This run uses the ASAP7 PDK with modified .lib files. The gates' delay, capacitance and power values were changed, so the results differ from those of the original ASAP7. The other PDK files (.lef, .gds, wire RC) are unchanged.

### config.mk
export PLATFORM = asap7
export DESIGN_NAME = serial_adder_nbit
export DESIGN_NICKNAME = d
export VERILOG_FILES = /design/src/rtl/adder_pkg.sv /design/src/rtl/digit_adder.sv /design/src/rtl/serial_adder_nbit.sv
export SDC_FILE = /design/constraint.sdc
export NUM_CORES = 1
export LEC_CHECK = 0
export ABC_CLOCK_PERIOD_IN_PS = 217
export BUFFER_PORTS_ARGS = -buffer_cell BUFx2_ASAP7_75t_R
export CORE_UTILIZATION = 51
export CORNER = TC
export DETAILED_ROUTE_END_ITERATION = 8
export GPL_TIMING_DRIVEN = 0
export PLACE_DENSITY = 0.8
export SETUP_SLACK_MARGIN = 2.0
export SLEW_MARGIN = 20
export SYNTH_ARGS = -nofsm -noshare
export SYNTH_HDL_FRONTEND = slang
export SYNTH_SLANG_ARGS = --single-unit
export TC_NLDM_LIB_FILES = /design/modified/asap7sc7p5t_AO_RVT_TT_nldm_211120.lib /design/modified/asap7sc7p5t_INVBUF_RVT_TT_nldm_220122.lib /design/modified/asap7sc7p5t_OA_RVT_TT_nldm_211120.lib /design/modified/asap7sc7p5t_SIMPLE_RVT_TT_nldm_211120.lib /design/modified/asap7sc7p5t_SEQ_RVT_TT_nldm_220123.lib
export TNS_END_PERCENT = 10
### constraint.sdc
# times in ps, capacitances in fF
create_clock -name clk -period 217 [get_ports clk]
set_input_delay 10.85 -clock clk [delete_from_list [all_inputs] [get_ports clk]]
set_output_delay 10.85 -clock clk [all_outputs]
set_load 5 [all_outputs]
### src/rtl/adder_pkg.sv
// ---------------------------------------------------------------------------
// adder_pkg
//   Shared definitions for the serial adder family:
//   - FSM state encoding (ST_IDLE / ST_RUN / ST_DONE)
//   - add/sub mode constants
//   - helper that sizes the digit counter (ceil(log2(n)), never below 1)
// ---------------------------------------------------------------------------
package adder_pkg;

  typedef enum logic [1:0] {
    ST_IDLE = 2'd0,
    ST_RUN  = 2'd1,
    ST_DONE = 2'd2
  } state_e;

  localparam logic MODE_ADD = 1'b0;
  localparam logic MODE_SUB = 1'b1;

  // Width needed to count 0..n-1. A single-digit operation still gets a
  // one-bit counter so the RTL never declares a zero-width vector.
  function automatic int cnt_width(input int n);
    int w;
    w = 1;
    while ((1 << w) < n) w = w + 1;
    return w;
  endfunction

endpackage

### src/rtl/digit_adder.sv
// ---------------------------------------------------------------------------
// full_adder
//   One-bit full adder cell.
//   Ports: a_i, b_i, c_i (in); s_o, c_o (out).
//
// digit_adder
//   DIGIT-wide ripple of full_adder cells. Purely combinational.
//   Ports:
//     a_d, b_d  in  DIGIT  operand digits
//     c_in      in  1      carry into bit 0
//     s_d       out DIGIT  sum digit
//     c_out     out 1      carry out of bit DIGIT-1
//     c_msb_in  out 1      carry into bit DIGIT-1 (overflow detection)
// ---------------------------------------------------------------------------
module full_adder (
  input  logic a_i,
  input  logic b_i,
  input  logic c_i,
  output logic s_o,
  output logic c_o
);
  assign s_o = a_i ^ b_i ^ c_i;
  assign c_o = (a_i & b_i) | (c_i & (a_i ^ b_i));
endmodule

module digit_adder #(
  parameter int DIGIT = 2
) (
  input  logic [DIGIT-1:0] a_d,
  input  logic [DIGIT-1:0] b_d,
  input  logic             c_in,
  output logic [DIGIT-1:0] s_d,
  output logic             c_out,
  output logic             c_msb_in
);
  // carry[i] is the carry into bit i; carry[DIGIT] leaves the digit.
  logic [DIGIT:0] carry;

  assign carry[0] = c_in;

  for (genvar i = 0; i < DIGIT; i++) begin : g_bit
    full_adder u_fa (
      .a_i (a_d[i]),
      .b_i (b_d[i]),
      .c_i (carry[i]),
      .s_o (s_d[i]),
      .c_o (carry[i+1])
    );
  end

  assign c_out    = carry[DIGIT];
  assign c_msb_in = carry[DIGIT-1];
endmodule

### src/rtl/serial_adder_nbit.sv
// ---------------------------------------------------------------------------
// serial_adder_nbit
//   Multi-cycle adder/subtractor. Processes DIGIT bits per clock, LSB first,
//   over N = WIDTH/DIGIT RUN cycles, then pulses done for one cycle.
//   Subtraction is a + ~b + ~cin, so in sub mode cout is the inverted borrow.
//   Ports:
//     clk    in  1      clock, rising edge
//     rst    in  1      synchronous active-high reset
//     start  in  1      request, accepted in IDLE or DONE only
//     mode   in  1      0 = a+b+cin, 1 = a-b-cin
//     a, b   in  WIDTH  operands, sampled on the accepting edge
//     cin    in  1      carry-in / borrow-in, sampled on the accepting edge
//     busy   out 1      high while in RUN
//     done   out 1      one-cycle pulse, result valid
//     s      out WIDTH  result, held until the next done
//     cout   out 1      raw carry out of the MSB
//     ovf    out 1      two's-complement overflow
// ---------------------------------------------------------------------------
module serial_adder_nbit
  import adder_pkg::*;
#(
  parameter int WIDTH = 8,
  parameter int DIGIT = 2
) (
  input  logic             clk,
  input  logic             rst,
  input  logic             start,
  input  logic             mode,
  input  logic [WIDTH-1:0] a,
  input  logic [WIDTH-1:0] b,
  input  logic             cin,
  output logic             busy,
  output logic             done,
  output logic [WIDTH-1:0] s,
  output logic             cout,
  output logic             ovf
);

  localparam int                 N     = WIDTH / DIGIT;
  localparam int                 CNT_W = cnt_width(N);
  localparam logic [CNT_W-1:0]   LAST  = CNT_W'(N - 1);

  state_e             state_q;
  logic [WIDTH-1:0]   a_q, b_q, sum_q;
  logic [WIDTH-1:0]   a_d, b_d, sum_d;
  logic               carry_q;
  logic [CNT_W-1:0]   cnt_q;
  logic               busy_q, done_q, cout_q, ovf_q;
  logic [WIDTH-1:0]   s_q;

  logic [DIGIT-1:0]   dig_s;
  logic               dig_cout, dig_cmsb;

  digit_adder #(.DIGIT(DIGIT)) u_digit (
    .a_d      (a_q[DIGIT-1:0]),
    .b_d      (b_q[DIGIT-1:0]),
    .c_in     (carry_q),
    .s_d      (dig_s),
    .c_out    (dig_cout),
    .c_msb_in (dig_cmsb)
  );

  // Operand registers drain LSB-first; the sum digit enters at the MSB end
  // so after N shifts the whole result is aligned. The concatenation form
  // keeps the shift legal when DIGIT == WIDTH.
  logic [WIDTH+DIGIT-1:0] sum_cat;
  assign sum_cat = {dig_s, sum_q};
  assign sum_d   = sum_cat[WIDTH+DIGIT-1:DIGIT];
  assign a_d     = a_q >> DIGIT;
  assign b_d     = b_q >> DIGIT;

  // NOTE: every register here is assigned with <= so all of them sample the
  // pre-edge values; a blocking = would let later lines see updated state.
  always_ff @(posedge clk) begin
    if (rst) begin
      state_q <= ST_IDLE;
      a_q     <= '0;
      b_q     <= '0;
      sum_q   <= '0;
      carry_q <= 1'b0;
      cnt_q   <= '0;
      busy_q  <= 1'b0;
      done_q  <= 1'b0;
      s_q     <= '0;
      cout_q  <= 1'b0;
      ovf_q   <= 1'b0;
    end else begin
      done_q <= 1'b0;
      unique case (state_q)
        ST_IDLE, ST_DONE: begin
          if (start) begin
            state_q <= ST_RUN;
            busy_q  <= 1'b1;
            a_q     <= a;
            b_q     <= (mode == MODE_SUB) ? ~b : b;
            carry_q <= (mode == MODE_SUB) ? ~cin : cin;
            sum_q   <= '0;
            cnt_q   <= '0;
          end else begin
            state_q <= ST_IDLE;
            busy_q  <= 1'b0;
          end
        end
        ST_RUN: begin
          a_q     <= a_d;
          b_q     <= b_d;
          sum_q   <= sum_d;
          carry_q <= dig_cout;
          cnt_q   <= cnt_q + 1'b1;
          if (cnt_q == LAST) begin
            state_q <= ST_DONE;
            busy_q  <= 1'b0;
            done_q  <= 1'b1;
            s_q     <= sum_d;
            cout_q  <= dig_cout;
            ovf_q   <= dig_cmsb ^ dig_cout;
          end
        end
        default: begin
          state_q <= ST_IDLE;
          busy_q  <= 1'b0;
        end
      endcase
    end
  end

  assign busy = busy_q;
  assign done = done_q;
  assign s    = s_q;
  assign cout = cout_q;
  assign ovf  = ovf_q;

endmodule

### asap7_excerpts/config.mk
# Excerpt of asap7/config.mk
# A value set with ?= is a default, which the design's own settings replace.
export DONT_USE_CELLS          = *x1p*_ASAP7* *xp*_ASAP7*
export DONT_USE_CELLS          += SDF* ICG*
export IO_PLACER_H             ?= M4
export IO_PLACER_V             ?= M5
export PLACE_DENSITY ?= 0.60
export MIN_ROUTING_LAYER       ?= M2
export MIN_CLK_ROUTING_LAYER   ?= M4
export MAX_ROUTING_LAYER       ?= M7
### asap7_excerpts/tech.lef
# Excerpt of asap7/lef/asap7_tech_1x_201209.lef
LAYER M1
  TYPE ROUTING ;
  DIRECTION VERTICAL ;
  PITCH 0.036 ;
  WIDTH 0.018 ;
END M1
LAYER M2
  TYPE ROUTING ;
  DIRECTION HORIZONTAL ;
  WIDTH 0.018 ;
  PITCH 0.045 0.036 ;
END M2
LAYER M3
  TYPE ROUTING ;
  DIRECTION VERTICAL ;
  PITCH 0.036 ;
  WIDTH 0.018 ;
END M3
LAYER M4
  TYPE ROUTING ;
  DIRECTION HORIZONTAL ;
  PITCH 0.048 ;
  WIDTH 0.024 ;
END M4
LAYER M5
  TYPE ROUTING ;
  DIRECTION VERTICAL ;
  PITCH 0.048 ;
  WIDTH 0.024 ;
END M5
LAYER M6
  TYPE ROUTING ;
  DIRECTION HORIZONTAL ;
  PITCH 0.064 ;
  WIDTH 0.032 ;
END M6
LAYER M7
  TYPE ROUTING ;
  DIRECTION VERTICAL ;
  PITCH 0.064 ;
  WIDTH 0.032 ;
  TYPE ROUTING ;
  DIRECTION VERTICAL ;
END M7
# Excerpt of asap7/lef/asap7sc7p5t_28_R_1x_220121a.lef
SITE asap7sc7p5t
  CLASS CORE ;
  SIZE 0.054 BY 0.270 ;
END asap7sc7p5t
### asap7_excerpts/setRC.tcl
# Excerpt of asap7/setRC.tcl
# kohm/um and fF/um, for estimates until the routed wires are extracted.
set_layer_rc -layer M2 -resistance 4.62311E-02 -capacitance 1.84542E-01
set_layer_rc -layer M3 -resistance 3.63251E-02 -capacitance 1.53955E-01
set_layer_rc -layer M4 -resistance 2.03083E-02 -capacitance 1.89434E-01
set_layer_rc -layer M5 -resistance 1.93005E-02 -capacitance 1.71593E-01
set_layer_rc -layer M6 -resistance 1.18619E-02 -capacitance 1.76146E-01
set_layer_rc -layer M7 -resistance 1.25311E-02 -capacitance 1.47030E-01
set_wire_rc -signal -resistance 3.23151E-02 -capacitance 1.73323E-01
set_wire_rc -clock -resistance 5.13971E-02 -capacitance 1.44549E-01
### asap7_excerpts/modified/cells.lib
/* modified .lib (not the original values) */
/* An excerpt, not the whole library; the values are the modified ones that the flow read. It holds,
   for a selection of cell families, the type with the most instances after synthesis of the first
   run. Some cells of the worst setup path after synthesis of the first run are included. Delay
   tables are given for some arcs of that path, cut to the rows and columns near its slews and
   loads. Where several tables fit an arc's edges, the slowest sets its delay; tables that set no
   delay on this path are left out. Further tables are examples, with their first few index points
   only. All files have the units and conditions of the first. Other cells, attributes and tables
   are omitted. */
/* /design/modified/asap7sc7p5t_AO_RVT_TT_nldm_211120.lib (modified) */
library (asap7sc7p5t_AO_RVT_TT_nldm_211120) {
  delay_model : table_lookup;
  capacitive_load_unit (1,ff);
  leakage_power_unit : "1pW";
  time_unit : "1ps";
  voltage_unit : "1V";
  input_threshold_pct_fall : 50;
  input_threshold_pct_rise : 50;
  nom_voltage : 0.7;
  output_threshold_pct_fall : 50;
  output_threshold_pct_rise : 50;
  slew_lower_threshold_pct_fall : 10;
  slew_lower_threshold_pct_rise : 10;
  slew_upper_threshold_pct_fall : 90;
  slew_upper_threshold_pct_rise : 90;
  lu_table_template (delay_template_7x7_x1) {
    variable_1 : input_net_transition;
    variable_2 : total_output_net_capacitance;
  }
  cell (AO32x1_ASAP7_75t_R) {
    area : 0.11664;
    leakage_power () {
      value : 74.9372;
    }
    pin (Y) {
      direction : output;
      function : "(A1 * A2 * A3) + (B1 * B2)";
      max_capacitance : 46.08;
      timing () {
        related_pin : "A1";
        timing_sense : positive_unate;
        timing_type : combinational;
        cell_rise (delay_template_7x7_x1) {
          index_1 ("5, 10, 20");
          index_2 ("0.72, 1.44");
          values ( \
            "15.644, 18.2386", \
            "16.5583, 19.1909", \
            "18.7273, 21.3529" \
          );
        }
      }
    }
    pin (A1) {
      direction : input;
      capacitance : 0.572735;
    }
    pin (A2) {
      direction : input;
      capacitance : 0.475234;
    }
    pin (A3) {
      direction : input;
      capacitance : 0.530473;
    }
    pin (B1) {
      direction : input;
      capacitance : 0.505078;
    }
    pin (B2) {
      direction : input;
      capacitance : 0.457292;
    }
  }
}
/* /design/modified/asap7sc7p5t_INVBUF_RVT_TT_nldm_220122.lib (modified) */
library (asap7sc7p5t_INVBUF_RVT_TT_nldm_211120) {
  lu_table_template (delay_template_7x7_x1) {
    variable_1 : input_net_transition;
    variable_2 : total_output_net_capacitance;
  }
  power_lut_template (power_template_7x7_x1) {
    variable_1 : input_transition_time;
    variable_2 : total_output_net_capacitance;
  }
  cell (BUFx2_ASAP7_75t_R) {
    area : 0.0729;
    leakage_power () {
      value : 62.756;
    }
    pin (Y) {
      direction : output;
      function : "A";
      max_capacitance : 92.16;
    }
    pin (A) {
      direction : input;
      capacitance : 0.491537;
    }
  }
  cell (BUFx3_ASAP7_75t_R) {
    area : 0.08748;
    pin (Y) {
      direction : output;
      function : "A";
      max_capacitance : 92.16;
      timing () {
        related_pin : "A";
        timing_sense : positive_unate;
        timing_type : combinational;
        cell_fall (delay_template_7x7_x1) {
          index_1 ("10, 20, 40");
          index_2 ("1.44, 2.88");
          values ( \
            "12.0997, 13.5738", \
            "14.5349, 15.996", \
            "18.6309, 20.168" \
          );
        }
      }
    }
    pin (A) {
      direction : input;
      capacitance : 0.579223;
    }
  }
  cell (INVx1_ASAP7_75t_R) {
    area : 0.04374;
    leakage_power () {
      value : 33.2532;
    }
    pin (Y) {
      direction : output;
      function : "!A";
      max_capacitance : 46.08;
      timing () {
        related_pin : "A";
        timing_sense : negative_unate;
        timing_type : combinational;
        cell_fall (delay_template_7x7_x1) {
          index_1 ("40, 80");
          index_2 ("1.44, 2.88");
          values ( \
            "12.1194, 16.7166", \
            "16.1282, 22.5737" \
          );
        }
      }
      internal_power () {
        related_pin : "A";
        rise_power (power_template_7x7_x1) {
          index_1 ("5, 10");
          index_2 ("0.72, 1.44, 2.88");
          values ( \
            "0.110634, 0.113529, 0.115484", \
            "0.105776, 0.108507, 0.109343" \
          );
        }
      }
    }
    pin (A) {
      direction : input;
      capacitance : 0.607529;
    }
  }
}
/* /design/modified/asap7sc7p5t_OA_RVT_TT_nldm_211120.lib (modified) */
library (asap7sc7p5t_OA_RVT_TT_nldm_211120) {
  lu_table_template (delay_template_7x7_x1) {
    variable_1 : input_net_transition;
    variable_2 : total_output_net_capacitance;
  }
  power_lut_template (power_template_7x7_x1) {
    variable_1 : input_transition_time;
    variable_2 : total_output_net_capacitance;
  }
  cell (OA211x2_ASAP7_75t_R) {
    area : 0.11664;
    leakage_power () {
      value : 74.4696;
    }
    pin (Y) {
      direction : output;
      function : "(A1 * B * C) + (A2 * B * C)";
      max_capacitance : 92.16;
      timing () {
        related_pin : "B";
        timing_sense : positive_unate;
        timing_type : combinational;
        when : "(A1 * A2 * C)";
        cell_fall (delay_template_7x7_x1) {
          index_1 ("5, 10, 20");
          index_2 ("1.44, 2.88, 5.76");
          values ( \
            "28.4229, 31.6703, 36.877", \
            "29.8367, 33.1113, 38.2873", \
            "32.51, 35.7688, 40.9799" \
          );
        }
      }
      internal_power () {
        related_pin : "C";
        when : "(!A1 * A2 * B)";
        rise_power (power_template_7x7_x1) {
          index_1 ("5, 10");
          index_2 ("1.44, 2.88");
          values ( \
            "0.22259, 0.229902", \
            "0.220259, 0.227735" \
          );
        }
      }
    }
    pin (A1) {
      direction : input;
      capacitance : 0.405116;
    }
    pin (A2) {
      direction : input;
      capacitance : 0.429034;
    }
    pin (B) {
      direction : input;
      capacitance : 0.326864;
    }
    pin (C) {
      direction : input;
      capacitance : 0.335697;
    }
  }
}
/* /design/modified/asap7sc7p5t_SIMPLE_RVT_TT_nldm_211120.lib (modified) */
library (asap7sc7p5t_SIMPLE_RVT_TT_nldm_211120) {
  lu_table_template (delay_template_7x7_x1) {
    variable_1 : input_net_transition;
    variable_2 : total_output_net_capacitance;
  }
  cell (AND3x1_ASAP7_75t_R) {
    area : 0.08748;
    leakage_power () {
      value : 37.2812;
    }
    pin (Y) {
      direction : output;
      function : "(A * B * C)";
      max_capacitance : 46.08;
      timing () {
        related_pin : "A";
        timing_sense : positive_unate;
        timing_type : combinational;
        cell_rise (delay_template_7x7_x1) {
          index_1 ("5, 10, 20");
          index_2 ("0.72, 1.44, 2.88");
          values ( \
            "14.6751, 17.2094, 21.5433", \
            "15.5433, 18.1092, 22.3934", \
            "17.4636, 19.9557, 24.2821" \
          );
        }
      }
    }
    pin (A) {
      direction : input;
      capacitance : 0.560267;
    }
    pin (B) {
      direction : input;
      capacitance : 0.525364;
    }
    pin (C) {
      direction : input;
      capacitance : 0.524675;
    }
  }
  cell (FAx1_ASAP7_75t_R) {
    area : 0.20412;
    leakage_power () {
      value : 93.3632;
    }
    pin (CON) {
      direction : output;
      function : "(!A * !B) + (!A * !CI) + (!B * !CI)";
      max_capacitance : 46.08;
      timing () {
        related_pin : "A";
        timing_sense : negative_unate;
        timing_type : combinational;
        when : "(B * !CI)";
        cell_rise (delay_template_7x7_x1) {
          index_1 ("5, 10, 20, 40");
          index_2 ("0.72, 1.44, 2.88");
          values ( \
            "17.0978, 22.1133, 32.0896", \
            "18.522, 23.5854, 33.5495", \
            "21.0704, 26.1275, 36.1312", \
            "25.6215, 30.8804, 40.9373" \
          );
        }
      }
    }
    pin (SN) {
      direction : output;
      function : "(A * B * !CI) + (A * !B * CI) + (!A * B * CI) + (!A * !B * !CI)";
      max_capacitance : 46.08;
    }
    pin (A) {
      direction : input;
      capacitance : 1.84523;
    }
    pin (B) {
      direction : input;
      capacitance : 2.01668;
    }
    pin (CI) {
      direction : input;
      capacitance : 1.5094;
    }
  }
  cell (NAND2x2_ASAP7_75t_R) {
    area : 0.1458;
    leakage_power () {
      value : 125.905;
    }
    pin (Y) {
      direction : output;
      function : "(!A) + (!B)";
      max_capacitance : 92.16;
      timing () {
        related_pin : "A";
        timing_sense : negative_unate;
        timing_type : combinational;
        cell_rise (delay_template_7x7_x1) {
          index_1 ("5, 10");
          index_2 ("1.44, 2.88, 5.76");
          values ( \
            "7.42176, 9.60775, 13.7228", \
            "8.64108, 10.7973, 15.0408" \
          );
        }
      }
    }
    pin (A) {
      direction : input;
      capacitance : 1.74907;
    }
    pin (B) {
      direction : input;
      capacitance : 1.85596;
    }
  }
  cell (NOR2x1_ASAP7_75t_R) {
    area : 0.08748;
    leakage_power () {
      value : 37.7489;
    }
    pin (Y) {
      direction : output;
      function : "(!A * !B)";
      max_capacitance : 46.08;
      timing () {
        related_pin : "A";
        timing_sense : negative_unate;
        timing_type : combinational;
        cell_rise (delay_template_7x7_x1) {
          index_1 ("5, 10, 20");
          index_2 ("0.72, 1.44, 2.88");
          values ( \
            "8.45149, 11.0064, 16.0395", \
            "9.82071, 12.3957, 17.455", \
            "11.9946, 14.86, 19.9464" \
          );
        }
      }
    }
    pin (A) {
      direction : input;
      capacitance : 0.921251;
    }
    pin (B) {
      direction : input;
      capacitance : 0.935806;
    }
  }
  cell (OR3x1_ASAP7_75t_R) {
    area : 0.08748;
    leakage_power () {
      value : 60.2598;
    }
    pin (Y) {
      direction : output;
      function : "(A) + (B) + (C)";
      max_capacitance : 46.08;
    }
    pin (A) {
      direction : input;
      capacitance : 0.508698;
    }
    pin (B) {
      direction : input;
      capacitance : 0.475633;
    }
    pin (C) {
      direction : input;
      capacitance : 0.475879;
    }
  }
  cell (OR5x1_ASAP7_75t_R) {
    area : 0.11664;
    pin (Y) {
      direction : output;
      function : "(A) + (B) + (C) + (D) + (E)";
      max_capacitance : 46.08;
      timing () {
        related_pin : "E";
        timing_sense : positive_unate;
        timing_type : combinational;
        cell_fall (delay_template_7x7_x1) {
          index_1 ("20, 40");
          index_2 ("0.72, 1.44, 2.88");
          values ( \
            "41.6367, 45.5292, 51.7899", \
            "44.415, 48.3193, 54.5711" \
          );
        }
      }
    }
    pin (A) {
      direction : input;
      capacitance : 0.444328;
    }
    pin (B) {
      direction : input;
      capacitance : 0.403914;
    }
    pin (C) {
      direction : input;
      capacitance : 0.402485;
    }
    pin (D) {
      direction : input;
      capacitance : 0.403027;
    }
    pin (E) {
      direction : input;
      capacitance : 0.435112;
    }
  }
  cell (XOR2x2_ASAP7_75t_R) {
    area : 0.16038;
    leakage_power () {
      value : 110.076;
    }
    pin (Y) {
      direction : output;
      function : "(A * !B) + (!A * B)";
      max_capacitance : 92.16;
      timing () {
        related_pin : "A";
        timing_sense : positive_unate;
        timing_type : combinational;
        when : "!B";
        cell_rise (delay_template_7x7_x1) {
          index_1 ("5, 10, 20");
          index_2 ("1.44, 2.88, 5.76");
          values ( \
            "15.4542, 18.0752, 22.5671", \
            "16.2635, 18.8827, 23.3745", \
            "17.7641, 20.3711, 24.8472" \
          );
        }
      }
    }
    pin (A) {
      direction : input;
      capacitance : 1.01292;
    }
    pin (B) {
      direction : input;
      capacitance : 1.06923;
    }
  }
}
/* /design/modified/asap7sc7p5t_SEQ_RVT_TT_nldm_220123.lib (modified) */
library (asap7sc7p5t_SEQ_RVT_TT_nldm_220123) {
  lu_table_template (delay_template_7x7) {
    variable_1 : input_net_transition;
    variable_2 : total_output_net_capacitance;
  }
  power_lut_template (passive_power_template_7x1) {
    variable_1 : input_transition_time;
  }
  cell (DFFHQNx1_ASAP7_75t_R) {
    area : 0.2916;
    leakage_power () {
      value : 130.95;
    }
    pin (QN) {
      direction : output;
      function : "IQN";
      max_capacitance : 46.08;
      timing () {
        related_pin : "CLK";
        timing_sense : non_unate;
        timing_type : rising_edge;
        cell_fall (delay_template_7x7) {
          index_1 ("5, 10, 20");
          index_2 ("1.44, 2.88, 5.76");
          values ( \
            "41.0096, 47.7454, 57.8107", \
            "42.4169, 49.1533, 59.2189", \
            "45.0679, 51.803, 61.8711" \
          );
        }
      }
    }
    pin (CLK) {
      direction : input;
      capacitance : 0.422515;
      internal_power () {
        when : "(!D * !QN)";
        fall_power (passive_power_template_7x1) {
          index_1 ("5, 10, 20");
          values ( \
            "0.401686, 0.399284, 0.395154" \
          );
        }
      }
    }
    pin (D) {
      direction : input;
      capacitance : 0.497352;
    }
    ff (IQN,IQNN) {
      clocked_on : "CLK";
      next_state : "!D";
    }
  }
}
The following results are with the modified .lib, not the original.
Word level (Yosys, flattened, before mapping). Index checks and enable logic that the tools add are counted.

Register bits after elaboration: 41. Input port bits: 21. Output and inout bits: 12. Word-level logic and storage cells: 56.

Add/subtract/negate cells: 1. Equality and inequality tests: 5. Multiplexer cells: 19. Bitwise operators: 14. Reductions and logical operators: 6.

Operators with widths (number): case mux 8 bit (2 select lines) (3); 2-to-1 mux 8 bit (4); NOT 8 bit (1); case mux 2 bit (2 select lines) (2); 2-to-1 mux 1 bit (6); bitwise XOR 1 bit (5); bitwise AND 1 bit (4); equality test 2 bit, second input constant (2); 2-to-1 mux 2 bit (2); inequality test 2 bit, second input constant (2); case mux 1 bit (2 select lines) (2); AND reduction 2 bit (2); OR reduction 2 bit (2); adder 2 x 1 -> 2 bit, second input constant (1); equality test 2 x 1 -> 1 bit, second input constant (1); zero test 2 bit (1); NOT 1 bit (2); bitwise OR 1 bit (2); nonzero test 2 bit (1).

Depth between registers and ports, before layout. Gate-level depths: netlist of the first run.

Depth after elaboration: 6. Gate-level depth with buffers: 6. Depth with buffers taken out: 5.

By module. A second synthesis of the first run with hierarchy kept.

Cell total of the unflattened synthesis: 207. Area total of the unflattened synthesis: 27.367 um^2.

Modules (own cells, without submodules): serial_adder_nbit (times used 1, cells each 201, area each 26.667 um^2, seq. area each 11.081 um^2); full_adder (times used 2, cells each 3, area each 0.350 um^2, seq. area each 0.000 um^2).

Worst setup path after synthesis of the first run. OpenSTA, ideal clock, no wires.

Path type: register to register. Start: reg a_q[0]. End: reg s_q[7], in the netlist s[7]. Library setup time: 3.6 ps. Arrival time: 219.1 ps. Data required time: 213.4 ps. Setup slack: -5.8 ps. Stages on the path, launching flop included: 7. Path buffers: 1. Period minus slack after synthesis: 222.8 ps. Cells stage by stage: DFFHQNx1 > FAx1 > INVx1 > FAx1 > OR5x1 > OA211x2 > BUFx3.

Longest elaborated chain between the ends: 4. Elaborated cells between the ends (all ways): 5. Those cells by class: bitwise: 5.

RTL lines: start: declaration (line serial_adder_nbit.sv:44) `logic [WIDTH-1:0] a_q, b_q, sum_q;`; start signal: assignment (line serial_adder_nbit.sv:77) `a_q <= '0;`; start signal: assignment (line serial_adder_nbit.sv:94) `a_q <= a;`; start signal: assignment (line serial_adder_nbit.sv:105) `a_q <= a_d;`; bitwise XOR 1 bit (line digit_adder.sv:23) `assign c_o = (a_i & b_i) | (c_i & (a_i ^ b_i));`; bitwise AND 1 bit (line digit_adder.sv:23); bitwise OR 1 bit * (line digit_adder.sv:23); bitwise XOR 1 bit * (line digit_adder.sv:22) `assign s_o = a_i ^ b_i ^ c_i;`; via u_digit.g_bit[1].u_fa.s_o (line digit_adder.sv:19) `output logic s_o,`; end signal: assignment (line serial_adder_nbit.sv:114) `s_q <= sum_d;`; end: declaration (line serial_adder_nbit.sv:49) `logic [WIDTH-1:0] s_q;`.

Mark *: on every way through the listed nets, which the timed path passes. The rest lies on a longest branch. A chain may end at the register's enable or synchronous reset.

Final worst setup path of the first run.
Start: reg carry_q. End: reg s_q[7], in the netlist s[7].

Longest elaborated chain between the ends: 3.

RTL lines: start: declaration (line serial_adder_nbit.sv:46) `logic carry_q;`; start signal: assignment (line serial_adder_nbit.sv:96) `carry_q <= (mode == MODE_SUB) ? ~cin : cin;`; start signal: assignment (line serial_adder_nbit.sv:108) `carry_q <= dig_cout;`; bitwise AND 1 bit (line digit_adder.sv:23); bitwise OR 1 bit (line digit_adder.sv:23); bitwise XOR 1 bit (line digit_adder.sv:22); via u_digit.g_bit[1].u_fa.s_o (line digit_adder.sv:19).

The timed path passes the listed nets, and every way through them passes these cells.

Use of the excerpt's cells after synthesis of the first run.
Cells by type: DFFHQNx1 (number 38, area 11.081 um^2); INVx1 (number 34, area 1.487 um^2); OA211x2 (number 19, area 2.216 um^2); AO32x1 (number 10, area 1.166 um^2); BUFx2 (number 10, area 0.729 um^2); XOR2x2 (number 9, area 1.443 um^2); AND3x1 (number 6, area 0.525 um^2); BUFx3 (number 6, area 0.525 um^2); OR3x1 (number 6, area 0.525 um^2); NOR2x1 (number 4, area 0.350 um^2); OR5x1 (number 3, area 0.350 um^2); FAx1 (number 2, area 0.408 um^2); NAND2x2 (number 1, area 0.146 um^2); other types (13) (number 58, area 6.678 um^2); all cells (number 206, area 27.629 um^2).

Worst setup path after synthesis of the first run, arc by arc. OpenSTA, ideal clock, no wires.

Path type: register to register. Clock arrival at the launching flip-flop: 0.0 ps.

Arc by arc: DFFHQNx1 (timing arc CLK->QN, transitions rise->fall, input transition 0.0 ps, fanout 2, load 2.62 fF, arc delay 45.1 ps); FAx1 (timing arc B->CON, transitions fall->rise, input transition 26.9 ps, fanout 2, load 1.64 fF, arc delay 30.7 ps); INVx1 (timing arc A->Y, transitions rise->fall, input transition 44.1 ps, fanout 1, load 1.85 fF, arc delay 13.9 ps); FAx1 (timing arc A->CON, transitions fall->rise, input transition 15.4 ps, fanout 3, load 2.24 fF, arc delay 30.5 ps); FAx1 (timing arc CON->SN, transitions rise->fall, input transition 52.2 ps, fanout 2, load 0.95 fF, arc delay 19.1 ps); OR5x1 (timing arc E->Y, transitions fall->fall, input transition 27.2 ps, fanout 1, load 0.32 fF, arc delay 40.5 ps); OA211x2 (timing arc B->Y, transitions fall->fall, input transition 11.3 ps, fanout 1, load 0.58 fF, arc delay 28.2 ps); BUFx3 (timing arc A->Y, transitions fall->fall, input transition 10.2 ps, fanout 1, load 0.49 fF, arc delay 11.2 ps).

Arrival time: 219.1 ps. Data required time: 213.4 ps. Setup slack: -5.8 ps.

The following results are with the modified .lib, not the original.
==> summary.txt, run 1 <==
Power
  – Cell-internal power: 227 µW
  – Clock power share: 0.286
  – Flop pwr share: 0.485
  – Static leakage: 0.0153 µW
  – Comb pwr share: 0.229
  – Tot Pwr: 328 µW
  – Sw power: 101 µW
  – Switching Share: 0.309
  – P per Cell Area: 10100 nW/µm²
  – Peak supply drop: 2.95 mV

Clock tree
  – CTS tree: done
  – CTS Root Cell: BUFx2
  – H-tree levels: 2
  – Post-CTS resize count: 0
  – Max Root-Sink Buffers: 2
  – CTS sink count: 38
  – Total CTS buffers: 5
  – Clock transition at path regs: 22 ps
  – Worst skew pair latency: 32 ps

Floorplanning
  – Num ports: 33
  – CORE AREA: 51.2 µm²
  – Die area: 87.6 µm²
  – Standard-cell rows: 26
  – Die H: 9.36 µm
  – Initial cell density of the core: 0.540
  – Die Wd: 9.36 µm

Worst setup path
  – WP data arrival: 239 ps
  – Crit path from: carry_q
  – Worst setup path endpoint: s[7]
  – Beginning of the worst register-to-register path: carry_q
  – Critical path, cell by cell: FAx1 -> INVx1 -> FAx1 -> OR5x1 -> OA211x2
  – Reg2reg path depth: 5
  – CP Data Required Time: 245 ps
  – Critical R2R Capture: s[7]
  – Slowest stage delay, CP: 52 ps
  – Setup Crit Path Kind: flip-flop to flip-flop
  – Slowest-stage cell, CP: DFFHQNx1
  – Crit path max-delay family: adder cells
  – CP Launch Type: flip-flop
  – Crit path buffers/inverters: 1
  – Critical path depth: 5
  – Cell repeated most along the worst path: FAx1
  – Flop2flop setup slack: 6 ps
  – Critical Path Sink Type: flip-flop
  – Crit path max fanout: 2

Place
  – Worst slack, placed: -18.7 ps
  – IO Port Bufs: 30
  – Detail Placement HPWL: 351 µm
  – GPL Wtd Cong: 0.494
  – Placed cells: 288

Layout
  – Final core occ: 0.636
  – Area growth from synthesis to layout: 17.8%
  – Non-Filler Instances: 303
  – Final nets: 273
  – Diode count: 0
  – Share of cells above drive strength 1: 0.474

Logic synthesis
  – Mapped Area: 27.6 µm²
  – Yosys reg bits: 38
  – Cells after Synth: 206
  – Top cell type's share of synthesized area: 0.401
  – Seq/Total Area, Yosys: 0.401
  – Mapped Nets: 229
  – Post-synthesis cell type count: 26
  – YS warnings: 1
  – Mean Syn Cell Area: 0.134 µm²
  – Area leader, netlist: DFFHQNx1
  – Largest cells by area after synthesis: DFFHQNx1 40%, OA211x2 8.0%, OA21x2 6.6%, INVx1 5.4%, XOR2x2 5.2%

STA
  – Tcrit/Tclk final: 0.972
  – Tmin final: 211 ps
  – Max Slew Vio Count: 0
  – Fmax: 4740 MHz
  – RSZ-0062 raised after global routing: no
  – Endpoints failing setup: 0
  – Setup TNS: 0 ps
  – Worst-margin pin slew: 46.4 ps
  – PnR worst setup slack: 5.98 ps
  – Final-report hold violation count: 0
  – Max transition margin: 0.855
  – Worst clock skew: 3.24 ps

Status
  – Status: completed

Hold path
  – Hold Path Class: input port to flip-flop
  – Min-delay src: rst

Job
  – Max cap viols: 0

Routing
  – Post-DRT Antenna Nets: 0
  – Routed wire length per instance: 1.62 µm
  – Via/cell ratio: 6.63
  – DR DRC count: 0
  – Vias: 2008
  – DRT iter0 DRCs: 35
  – Pre-antenna DRT Iters: 2
  – Final WL: 491 µm

GRT
  – GR Overflow Total: 0
  – Largest net degree at the start of global routing: 12
  – First-pass GRT wire length: 804 µm
  – Gr usage total: 0.0709
  – Vias in the first global route: 1871
## worst reg2reg max path, delay by kind of cell (launching register included)
family	cells	stage delay, ps
compound gates	1	31
fa+ha+maj	2	72
buf+inv	1	12
flops	1	52
simple gates	1	41
## logic make-up after synthesis
logic type / after synthesis / share of synthesized area
flip-flops: 38 / 0.401
AND/OR/NAND/NOR: 27 / 0.0923
buffers and inverters: 55 / 0.125
adder cells (fa/ha/maj): 2 / 0.0148
AO/OA/AOI/OAI: 74 / 0.309
XOR/XNOR: 10 / 0.0580
## area by class of cell
type	count	area, µm²
buffer	19	1.81
clock buffer	7	0.612
clock inverter	1	0.0583
fill	288	18.6
inverter	35	1.55
multi-input combinational	113	13.1
sequential	38	11.1
tap	52	1.52
timing repair buffer	38	2.83
## state kept, by name, summed over array words and instances (netlist names)
signal / flops
a_q: 8
b_q: 8
carry_q: 1
cnt_q: 2
cout: 1
done: 1
ovf: 1
s: 8
state_q: 2
sum_q: 6
## routing by layer
metal | wire, µm | vias to the layer above | GRT usage
M4 | 52 | 19 | 0.0277
M6 | 0 | 0 | 0
M5 | 16 | 0 | 0.0245
M1 | - | 801 | -
M3 | 230 | 124 | 0.140
M2 | 191 | 1064 | 0.153
M7 | 0 | - | 0
## timing repair
item                                   CTS  global route
setup buffers                            2             2
hold buffers                             2             2
pin swaps                                4             3
endpoints found under the hold margin    6             2
setup endpoints to repair                1             1
cloned                                   0             0
## worst min-delay path by stage
stage                 endpoint  cells past startpoint
floorplan           state_q[0]                      2
global placement      sum_q[2]                      3
detailed placement    sum_q[2]                      3
CTS                     a_q[6]                      3
global route          sum_q[5]                      4
finish                sum_q[4]                      4
## synth_stat cells
master	instances
BUFx3	6
INVx1	34
XOR2x2	9
AO21x1	9
AND2x2	4
AO32x1	10
NAND2x2	1
BUFx12f	1
BUFx4f	2
NOR2x1	4
OA21x2	18
OA211x2	19
AOI21x1	6
AO31x2	1
BUFx6f	1
AO221x1	3
INVx2	1
OAI22x1	8
DFFHQNx1	38
OR3x1	6
BUFx2	10
OR5x1	3
FAx1	2
AND4x1	3
AND3x1	6
XNOR2x2	1
## layout by cell type, fill, tap and decap left out, types with 6 or more instances in the layout
cell type  Yosys  layout
BUFx2         10      50
DFFHQNx1      38      38
INVx1         34      34
OA211x2       19      19
OA21x2        18      18
AO32x1        10      10
BUFx3          6       9
XOR2x2         9       9
AO21x1         9       9
OAI22x1        8       8
AND3x1         6       6
OR3x1          6       6
AOI21x1        6       6
## metrics by stage
| stage | cell area, µm² | hold WS [ps] |
|---|---|---|
| floorplan | 27.6 | 16.3 |
| global placement | 31.3 | 30.9 |
| detailed placement | 31.3 | 31.0 |
| CTS | 32.2 | 1.72 |
| global route | 32.6 | 2.84 |
| finish | 32.6 | 3.06 |
## power by group through the flow
stage | Sequential (µW) | Combinational (µW) | Clock, µW
5_1_grt | 159 | 78.2 | 100
2_1_floorplan | 164 | 59.5 | 0
3_5_place_dp | 165 | 71.2 | 0
6_report | 159 | 75.1 | 93.7
3_3_place_gp | 165 | 71.1 | 0
4_1_cts | 159 | 72.6 | 95.1
Note: power is estimated with default switching activity, not from simulation.
==> run 2, diff against run 1 <==
- ABC_AREA: default -> 1
- CORE_UTILIZATION: 51 -> 52
- PLACE_DENSITY: 0.8 -> 0.81
The following results are with the modified .lib, not the original.
==> run 2 against run 1 <==
Worst setup slack better by 8.7 ps. Hold slack got worse by 2.7 ps. Area after synthesis rose by 8.9%. Cell count up 9.9%. Die area grew 5.3%. Largest power group unchanged. Count of clock-buffer cells in the layout stayed put. Combinational power grew 25%. Maximum frequency rose by 4.3%. Wire length is 6.9% lower. Synthesized cell count grew 7.8%. Largest cell class unchanged.
==> summary.txt, run 2 <==
Status
  – Status: completed (unchanged)

Logic synthesis
  – Post-synthesis xor/xnor area fraction: 0.0533 (was 0.0580)
  – Complex-gate fraction of the synthesized area: 0.198 (was 0.309)
  – YS warnings: 1 (unchanged)
  – Async S/R FF share, synth: 0 (unchanged)
  – Area leader, netlist: DFFHQNx1 (unchanged)
  – Mapped Area: 30.1 µm² (was 27.6 µm²)
  – Mean Syn Cell Area: 0.136 µm² (was 0.134 µm²)
  – Post-synthesis simple-gate area fraction: 0.254 (was 0.0923)
  – Ys flop type: DFFHQNx1 (unchanged)
  – Largest cells by area after synthesis: DFFHQNx1 37%, AOI21x1 16%, NAND2x1 10%, NAND2x2 5.3%, NAND3x1 5.3% (was DFFHQNx1 40%, OA211x2 8.0%, OA21x2 6.6%, INVx1 5.4%, XOR2x2 5.2%)
  – Yosys reg bits: 38 (unchanged)
  – Top cell type's share of synthesized area: 0.368 (was 0.401)
  – Mapped Nets: 245 (was 229)
  – Cells after Synth: 222 (was 206)
  – Largest family of logic cells by synthesized area: simple AND/OR/NAND/NOR gates (was compound AO/OA/AOI/OAI gates)
  – Synth cell count leaders: 40 x AOI21x1, 38 x DFFHQNx1, 36 x INVx1 (was 38 x DFFHQNx1, 34 x INVx1, 19 x OA211x2)
  – Post-synthesis cell type count: 23 (was 26)
  – Most common cell in the netlist: AOI21x1 (was DFFHQNx1)
  – Seq/Total Area, Yosys: 0.368 (was 0.401)
  – Adder-Cell Fraction of Synth Area: 0.0136 (was 0.0148)

STA
  – Tcrit/Tclk final: 0.932 (was 0.972)
  – Endpoints failing setup: 0 (unchanged)
  – RSZ-0062 raised after global routing: no (unchanged)
  – Tmin final: 202 ps (was 211 ps)
  – PnR worst setup slack: 14.7 ps (was 5.98 ps)
  – Worst clock skew: 2.73 ps (was 3.24 ps)
  – Fmax: 4940 MHz (was 4740 MHz)
  – Max Slew Vio Count: 0 (unchanged)
  – Final-report hold violation count: 0 (unchanged)
  – Max transition margin: 0.789 (was 0.855)
  – Setup TNS: 0 ps (unchanged)
  – Worst-margin pin slew: 67.5 ps (was 46.4 ps)

Routing
  – Via/cell ratio: 5.60 (was 6.63)
  – Post-DRT Antenna Nets: 0 (unchanged)
  – Routed wire length per instance: 1.37 µm (was 1.62 µm)
  – DR DRC count: 0 (unchanged)
  – Vias: 1865 (was 2008)
  – Final WL: 457 µm (was 491 µm)
  – Pre-antenna DRT Iters: 4 (was 2)
  – DRT iter0 DRCs: 27 (was 35)

Clock tree
  – CTS sink count: 38 (unchanged)
  – Post-CTS resize count: 0 (unchanged)
  – CTS tree: done (unchanged)
  – Worst skew pair latency: 33 ps (was 32 ps)
  – Max Root-Sink Buffers: 2 (unchanged)
  – Total CTS buffers: 5 (unchanged)
  – Clock transition at path regs: 21 ps (was 22 ps)
  – CTS Root Cell: BUFx2 (unchanged)
  – H-tree levels: 2 (unchanged)

GRT
  – Vias in the first global route: 1922 (was 1871)
  – Gr usage total: 0.0699 (was 0.0709)
  – Largest net degree at the start of global routing: 12 (unchanged)
  – GR Util M3: 0.143 (was 0.140)
  – GR Overflow Total: 0 (unchanged)
  – GR peak layer: M3 (was M2)
  – M4 GRT Util: 0.0278 (was 0.0277)
  – First-pass GRT wire length: 795 µm (was 804 µm)
  – GR Layer Usage M2: 0.140 (was 0.153)

Layout
  – Most common cell after layout, fill and taps aside: BUFx2 (unchanged)
  – Diode count: 0 (unchanged)
  – Share of cells above drive strength 1: 0.348 (was 0.474)
  – Area growth from synthesis to layout: 19.3% (was 17.8%)
  – Most frequent cells in the layout: 60 x BUFx2, 40 x AOI21x1, 38 x DFFHQNx1 (was 50 x BUFx2, 38 x DFFHQNx1, 34 x INVx1)
  – Fillers: 291 (was 288)
  – Final nets: 301 (was 273)

Floorplanning
  – Num ports: 33 (unchanged)
  – Die H: 9.61 µm (was 9.36 µm)
  – Standard-cell rows: 27 (was 26)
  – Initial cell density of the core: 0.546 (was 0.540)
  – Die area: 92.3 µm² (was 87.6 µm²)
  – Die Wd: 9.61 µm (was 9.36 µm)
  – CORE AREA: 55.1 µm² (was 51.2 µm²)

Power
  – Tot Pwr: 347 µW (was 328 µW)
  – P per Cell Area: 9660 nW/µm² (was 10100 nW/µm²)
  – Peak supply drop: 3.03 mV (was 2.95 mV)
  – Static leakage: 0.0172 µW (was 0.0153 µW)

Hold path
  – Hold Path Class: input port to flip-flop (unchanged)
  – Min-delay src: a[6] (was rst)
  – Hold EP: a_q[6] (was sum_q[4])
  – Hold Path Cell Cnt: 4 (unchanged)

Worst setup path
  – Crit path buffers/inverters: 1 (unchanged)
  – Critical Path Sink Type: flip-flop (unchanged)
  – Reg2reg path depth: 5 (unchanged)
  – WP data arrival: 232 ps (was 239 ps)
  – Slowest-stage cell, CP: FAx1 (was DFFHQNx1)
  – Crit path max-delay family: adder cells (unchanged)
  – Critical R2R Capture: s[7] (unchanged)
  – CP Launch Type: flip-flop (unchanged)
  – Crit path max fanout: 3 (was 2)
  – Slowest stage delay, CP: 66 ps (was 52 ps)
  – Flop2flop setup slack: 15 ps (was 6 ps)
  – Beginning of the worst register-to-register path: a_q[0] (was carry_q)
  – Critical path, cell by cell: FAx1 -> INVx1 -> FAx1 -> NAND3x1 -> AOI21x1 (was FAx1 -> INVx1 -> FAx1 -> OR5x1 -> OA211x2)
  – Cell repeated most along the worst path: FAx1 (unchanged)
  – CP Data Required Time: 246 ps (was 245 ps)
  – Setup Crit Path Kind: flip-flop to flip-flop (unchanged)

Place
  – IO Port Bufs: 30 (unchanged)
  – GPL Wtd Cong: 0.494 (unchanged)
  – Detail Placement HPWL: 339 µm (was 351 µm)
  – Worst slack, placed: 15.3 ps (was -18.7 ps)

Job
  – Max cap viols: 0 (unchanged)
run 2: logic make-up after synthesis:
logic type / after synthesis
AO/OA/AOI/OAI: 49
XOR/XNOR: 10
adder cells (fa/ha/maj): 2
buffers and inverters: 52
flip-flops: 38
AND/OR/NAND/NOR: 71
run 2: how the worst max path moves through the flow:
stage	startpoint	end	slack (ps)	cells past startpoint
final	a_q[0]	s[7]	15	5
after global routing	a_q[0]	s[7]	3	5
after CTS	a_q[0]	s[7]	12	5
after detailed placement	a_q[0]	s[7]	15	5
after global placement	a_q[0]	s[7]	18	5
after floorplan	a_q[0]	s[7]	35	5
run 2: final cells by class:
class / count / area (µm²) / area share
sequential: 38 / 11.1 / 0.309
clock buffer: 7 / 0.612 / 0.0171
clock inverter: 1 / 0.0583 / 0.00162
buffer: 14 / 1.65 / 0.0459
inverter: 38 / 1.75 / 0.0487
tap: 54 / 1.57 / 0.0438
multi-input combinational: 132 / 15.6 / 0.435
timing repair buffer: 49 / 3.57 / 0.0995
run 2: routing by layer:
metal	up-vias	wire, µm
M7	-	0
M4	23	31
M6	0	0
M5	0	21
M2	980	174
M3	64	229
M1	798	-
run 2: what timing repair did:
| item | CTS | global route |
|---|---|---|
| endpoints found under the hold margin | 12 | 1 |
| hold buffers | 18 | 1 |
| setup buffers | 0 | 0 |
run 2: worst register-to-register path, stage delays in order (launching register included):
cell and delay [ps]:
DFFHQNx1 53, FAx1 34, INVx1 14, FAx1 66, NAND3x1 23, AOI21x1 9
run 2: through the flow:
step	hold slack, ps	util	area (µm²)	cells
global placement	26.1	0.614	33.9	306
global route	0.181	0.652	35.9	333
finish	0.399	0.652	35.9	333
detailed placement	26.0	0.614	33.9	306
floorplan	13.9	-	30.1	222
CTS	0.113	0.650	35.8	332
run 2: report_power, final:
| group | total, µW | switching (µW) | internal, µW |
|---|---|---|---|
| logic | 93.6 | 58.0 | 35.6 |
| clock network | 94.2 | 61.2 | 32.9 |
| registers | 159 | 5.35 | 154 |
==> run 3, diff against run 2 <==
- PLACE_DENSITY: 0.81 -> 0.78
The following results are with the modified .lib, not the original.
==> run 3 against run 2 <==
Cell area decreased by 0.57%. Register-to-register slack improved by 3 ps. Worst setup slack improved by 3.0 ps. Wire length unchanged. Clock power decreased by 8.3%. Critical path type unchanged. Highest routed layer unchanged.
==> summary.txt, run 3 (synthesis gave the netlist of run 2 again) <==
Layout
  – Area growth from synthesis to layout: 18.7% (was 19.3%)
  – Final nets: 300 (was 301)
  – Non-Filler Instances: 330 (was 333)
  – Diode count: 0 (unchanged)
  – Most frequent cells in the layout: 58 x BUFx2, 40 x AOI21x1, 38 x DFFHQNx1 (was 60 x BUFx2, 40 x AOI21x1, 38 x DFFHQNx1)
  – Share of cells above drive strength 1: 0.341 (was 0.348)
  – Most common cell after layout, fill and taps aside: BUFx2 (unchanged)

STA
  – Setup TNS: 0 ps (unchanged)
  – Endpoints failing setup: 0 (unchanged)
  – Tmin final: 199 ps (was 202 ps)
  – Worst-margin pin slew: 67.0 ps (was 67.5 ps)
  – Final-report hold violation count: 0 (unchanged)
  – PnR worst setup slack: 17.7 ps (was 14.7 ps)
  – Max transition margin: 0.791 (was 0.789)
  – Worst clock skew: 2.17 ps (was 2.73 ps)
  – Tcrit/Tclk final: 0.918 (was 0.932)
  – Max Slew Vio Count: 0 (unchanged)
  – Fmax: 5020 MHz (was 4940 MHz)
  – RSZ-0062 raised after global routing: no (unchanged)

Worst setup path
  – Reg2reg path depth: 5 (unchanged)
  – WP data arrival: 228 ps (was 232 ps)
  – Beginning of the worst register-to-register path: a_q[0] (unchanged)
  – Slowest stage delay, CP: 64 ps (was 66 ps)
  – Cell repeated most along the worst path: FAx1 (unchanged)
  – Crit path from: a_q[0] (unchanged)
  – Critical path, cell by cell: FAx1 -> INVx1 -> FAx1 -> NAND3x1 -> AOI21x1 (unchanged)
  – CP Launch Type: flip-flop (unchanged)
  – Critical Path Sink Type: flip-flop (unchanged)
  – Setup Crit Path Kind: flip-flop to flip-flop (unchanged)
  – Crit path max fanout: 3 (unchanged)
  – CP Data Required Time: 246 ps (about the same)
  – Slowest-stage cell, CP: FAx1 (unchanged)

GRT
  – Vias in the first global route: 1856 (was 1922)
  – GR Overflow Total: 0 (unchanged)
  – Gr usage total: 0.0692 (was 0.0699)
  – Largest net degree at the start of global routing: 11 (was 12)
  – First-pass GRT wire length: 786 µm (was 795 µm)

Power
  – Tot Pwr: 339 µW (was 347 µW)
  – Static leakage: 0.0171 µW (was 0.0172 µW)
  – Peak supply drop: 2.44 mV (was 3.03 mV)
  – P per Cell Area: 9500 nW/µm² (was 9660 nW/µm²)

Place
  – Detail Placement HPWL: 336 µm (was 339 µm)
  – GPL Wtd Cong: 0.503 (was 0.494)
  – IO Port Bufs: 30 (unchanged)
  – Placed cells: 306 (unchanged)
  – Worst slack, placed: 19.0 ps (was 15.3 ps)

Clock tree
  – Clock transition at path regs: 19 ps (was 21 ps)
  – CTS Root Cell: BUFx2 (unchanged)
  – Total CTS buffers: 5 (unchanged)
  – Worst skew pair latency: 32 ps (was 33 ps)
  – Max Root-Sink Buffers: 2 (unchanged)
  – Post-CTS Setup Inserts: 0 (unchanged)
  – Post-CTS resize count: 0 (unchanged)
  – H-tree levels: 2 (unchanged)
  – Hold Buf Count CTS: 16 (was 18)
  – CTS tree: done (unchanged)
  – CTS sink count: 38 (unchanged)

Routing
  – DR DRC count: 0 (unchanged)
  – Final WL: 457 µm (unchanged)
  – Post-DRT Antenna Nets: 0 (unchanged)
  – Pre-antenna DRT Iters: 2 (was 4)
  – Via/cell ratio: 5.72 (was 5.60)
  – Routed wire length per instance: 1.38 µm (was 1.37 µm)
  – Vias: 1886 (was 1865)
  – DRT iter0 DRCs: 11 (was 27)

Floorplanning
  – Die Wd: 9.61 µm (unchanged)
  – Die H: 9.61 µm (unchanged)
  – Initial cell density of the core: 0.546 (unchanged)
  – Die area: 92.3 µm² (unchanged)
  – CORE AREA: 55.1 µm² (unchanged)
  – Standard-cell rows: 27 (unchanged)
  – Num ports: 33 (unchanged)

Hold path
  – Min-delay src: rst (was a[6])
  – Hold Path Cell Cnt: 3 (was 4)
  – Hold Path Class: input port to flip-flop (unchanged)

Status
  – Status: completed (unchanged)

Job
  – Max cap viols: 0 (unchanged)
-- run 3: routing by layer --
metal,track usage,up-vias,routed length (µm)
M7,0,-,0
M6,0,0,0
M5,0.0314,0,19
M4,0.0297,22,32
M3,0.128,57,219
M2,0.151,1013,185
M1,-,794,-
-- run 3: stage by stage --
stage | hold WS (ps) | utilization | instance area, µm²
CTS | 0.391 | 0.645 | 35.6
finish | 1.71 | 0.648 | 35.7
detailed placement | 26.3 | 0.614 | 33.9
global placement | 26.0 | 0.614 | 33.9
global route | 0.160 | 0.648 | 35.7
floorplan | 13.9 | - | 30.1
-- run 3: layout make-up --
class | count | area [µm²]
repair buffers | 48 | 3.50
flip-flops and latches | 38 | 11.1
plain buffers | 14 | 1.65
fillers | 305 | 19.4
multi-input cells | 132 | 15.6
clock buffers | 6 | 0.539
inverters | 38 | 1.75
well taps | 54 | 1.57
-- run 3: path summary, 6_finish.rpt --
path / end / slack [ps]
worst max-delay path: s[7] / 18
worst min-delay path: sum_q[7] / 2
worst max register to register: s[7] / 18
worst min register to register: a_q[2] / 48
-- run 3: critical path, delay by kind of cell (launching register included) --
| family | cells | cell delay (ps) |
|---|---|---|
| AOI/OAI and AO/OA | 1 | 8 |
| buffers and inverters | 1 | 14 |
| adders and majority gates | 2 | 97 |
| DFF | 1 | 52 |
| and+or+nand+nor | 1 | 23 |
-- run 3: where the power goes --
group | total [µW] | leakage, µW | internal (µW) | switching (µW)
Combinational | 93.5 | 0.0120 | 35.5 | 58.0
Clock | 86.4 | 0.000267 | 28.8 | 57.7
Sequential | 159 | 0.00480 | 154 | 5.34
Total | 339 | 0.0171 | 218 | 121
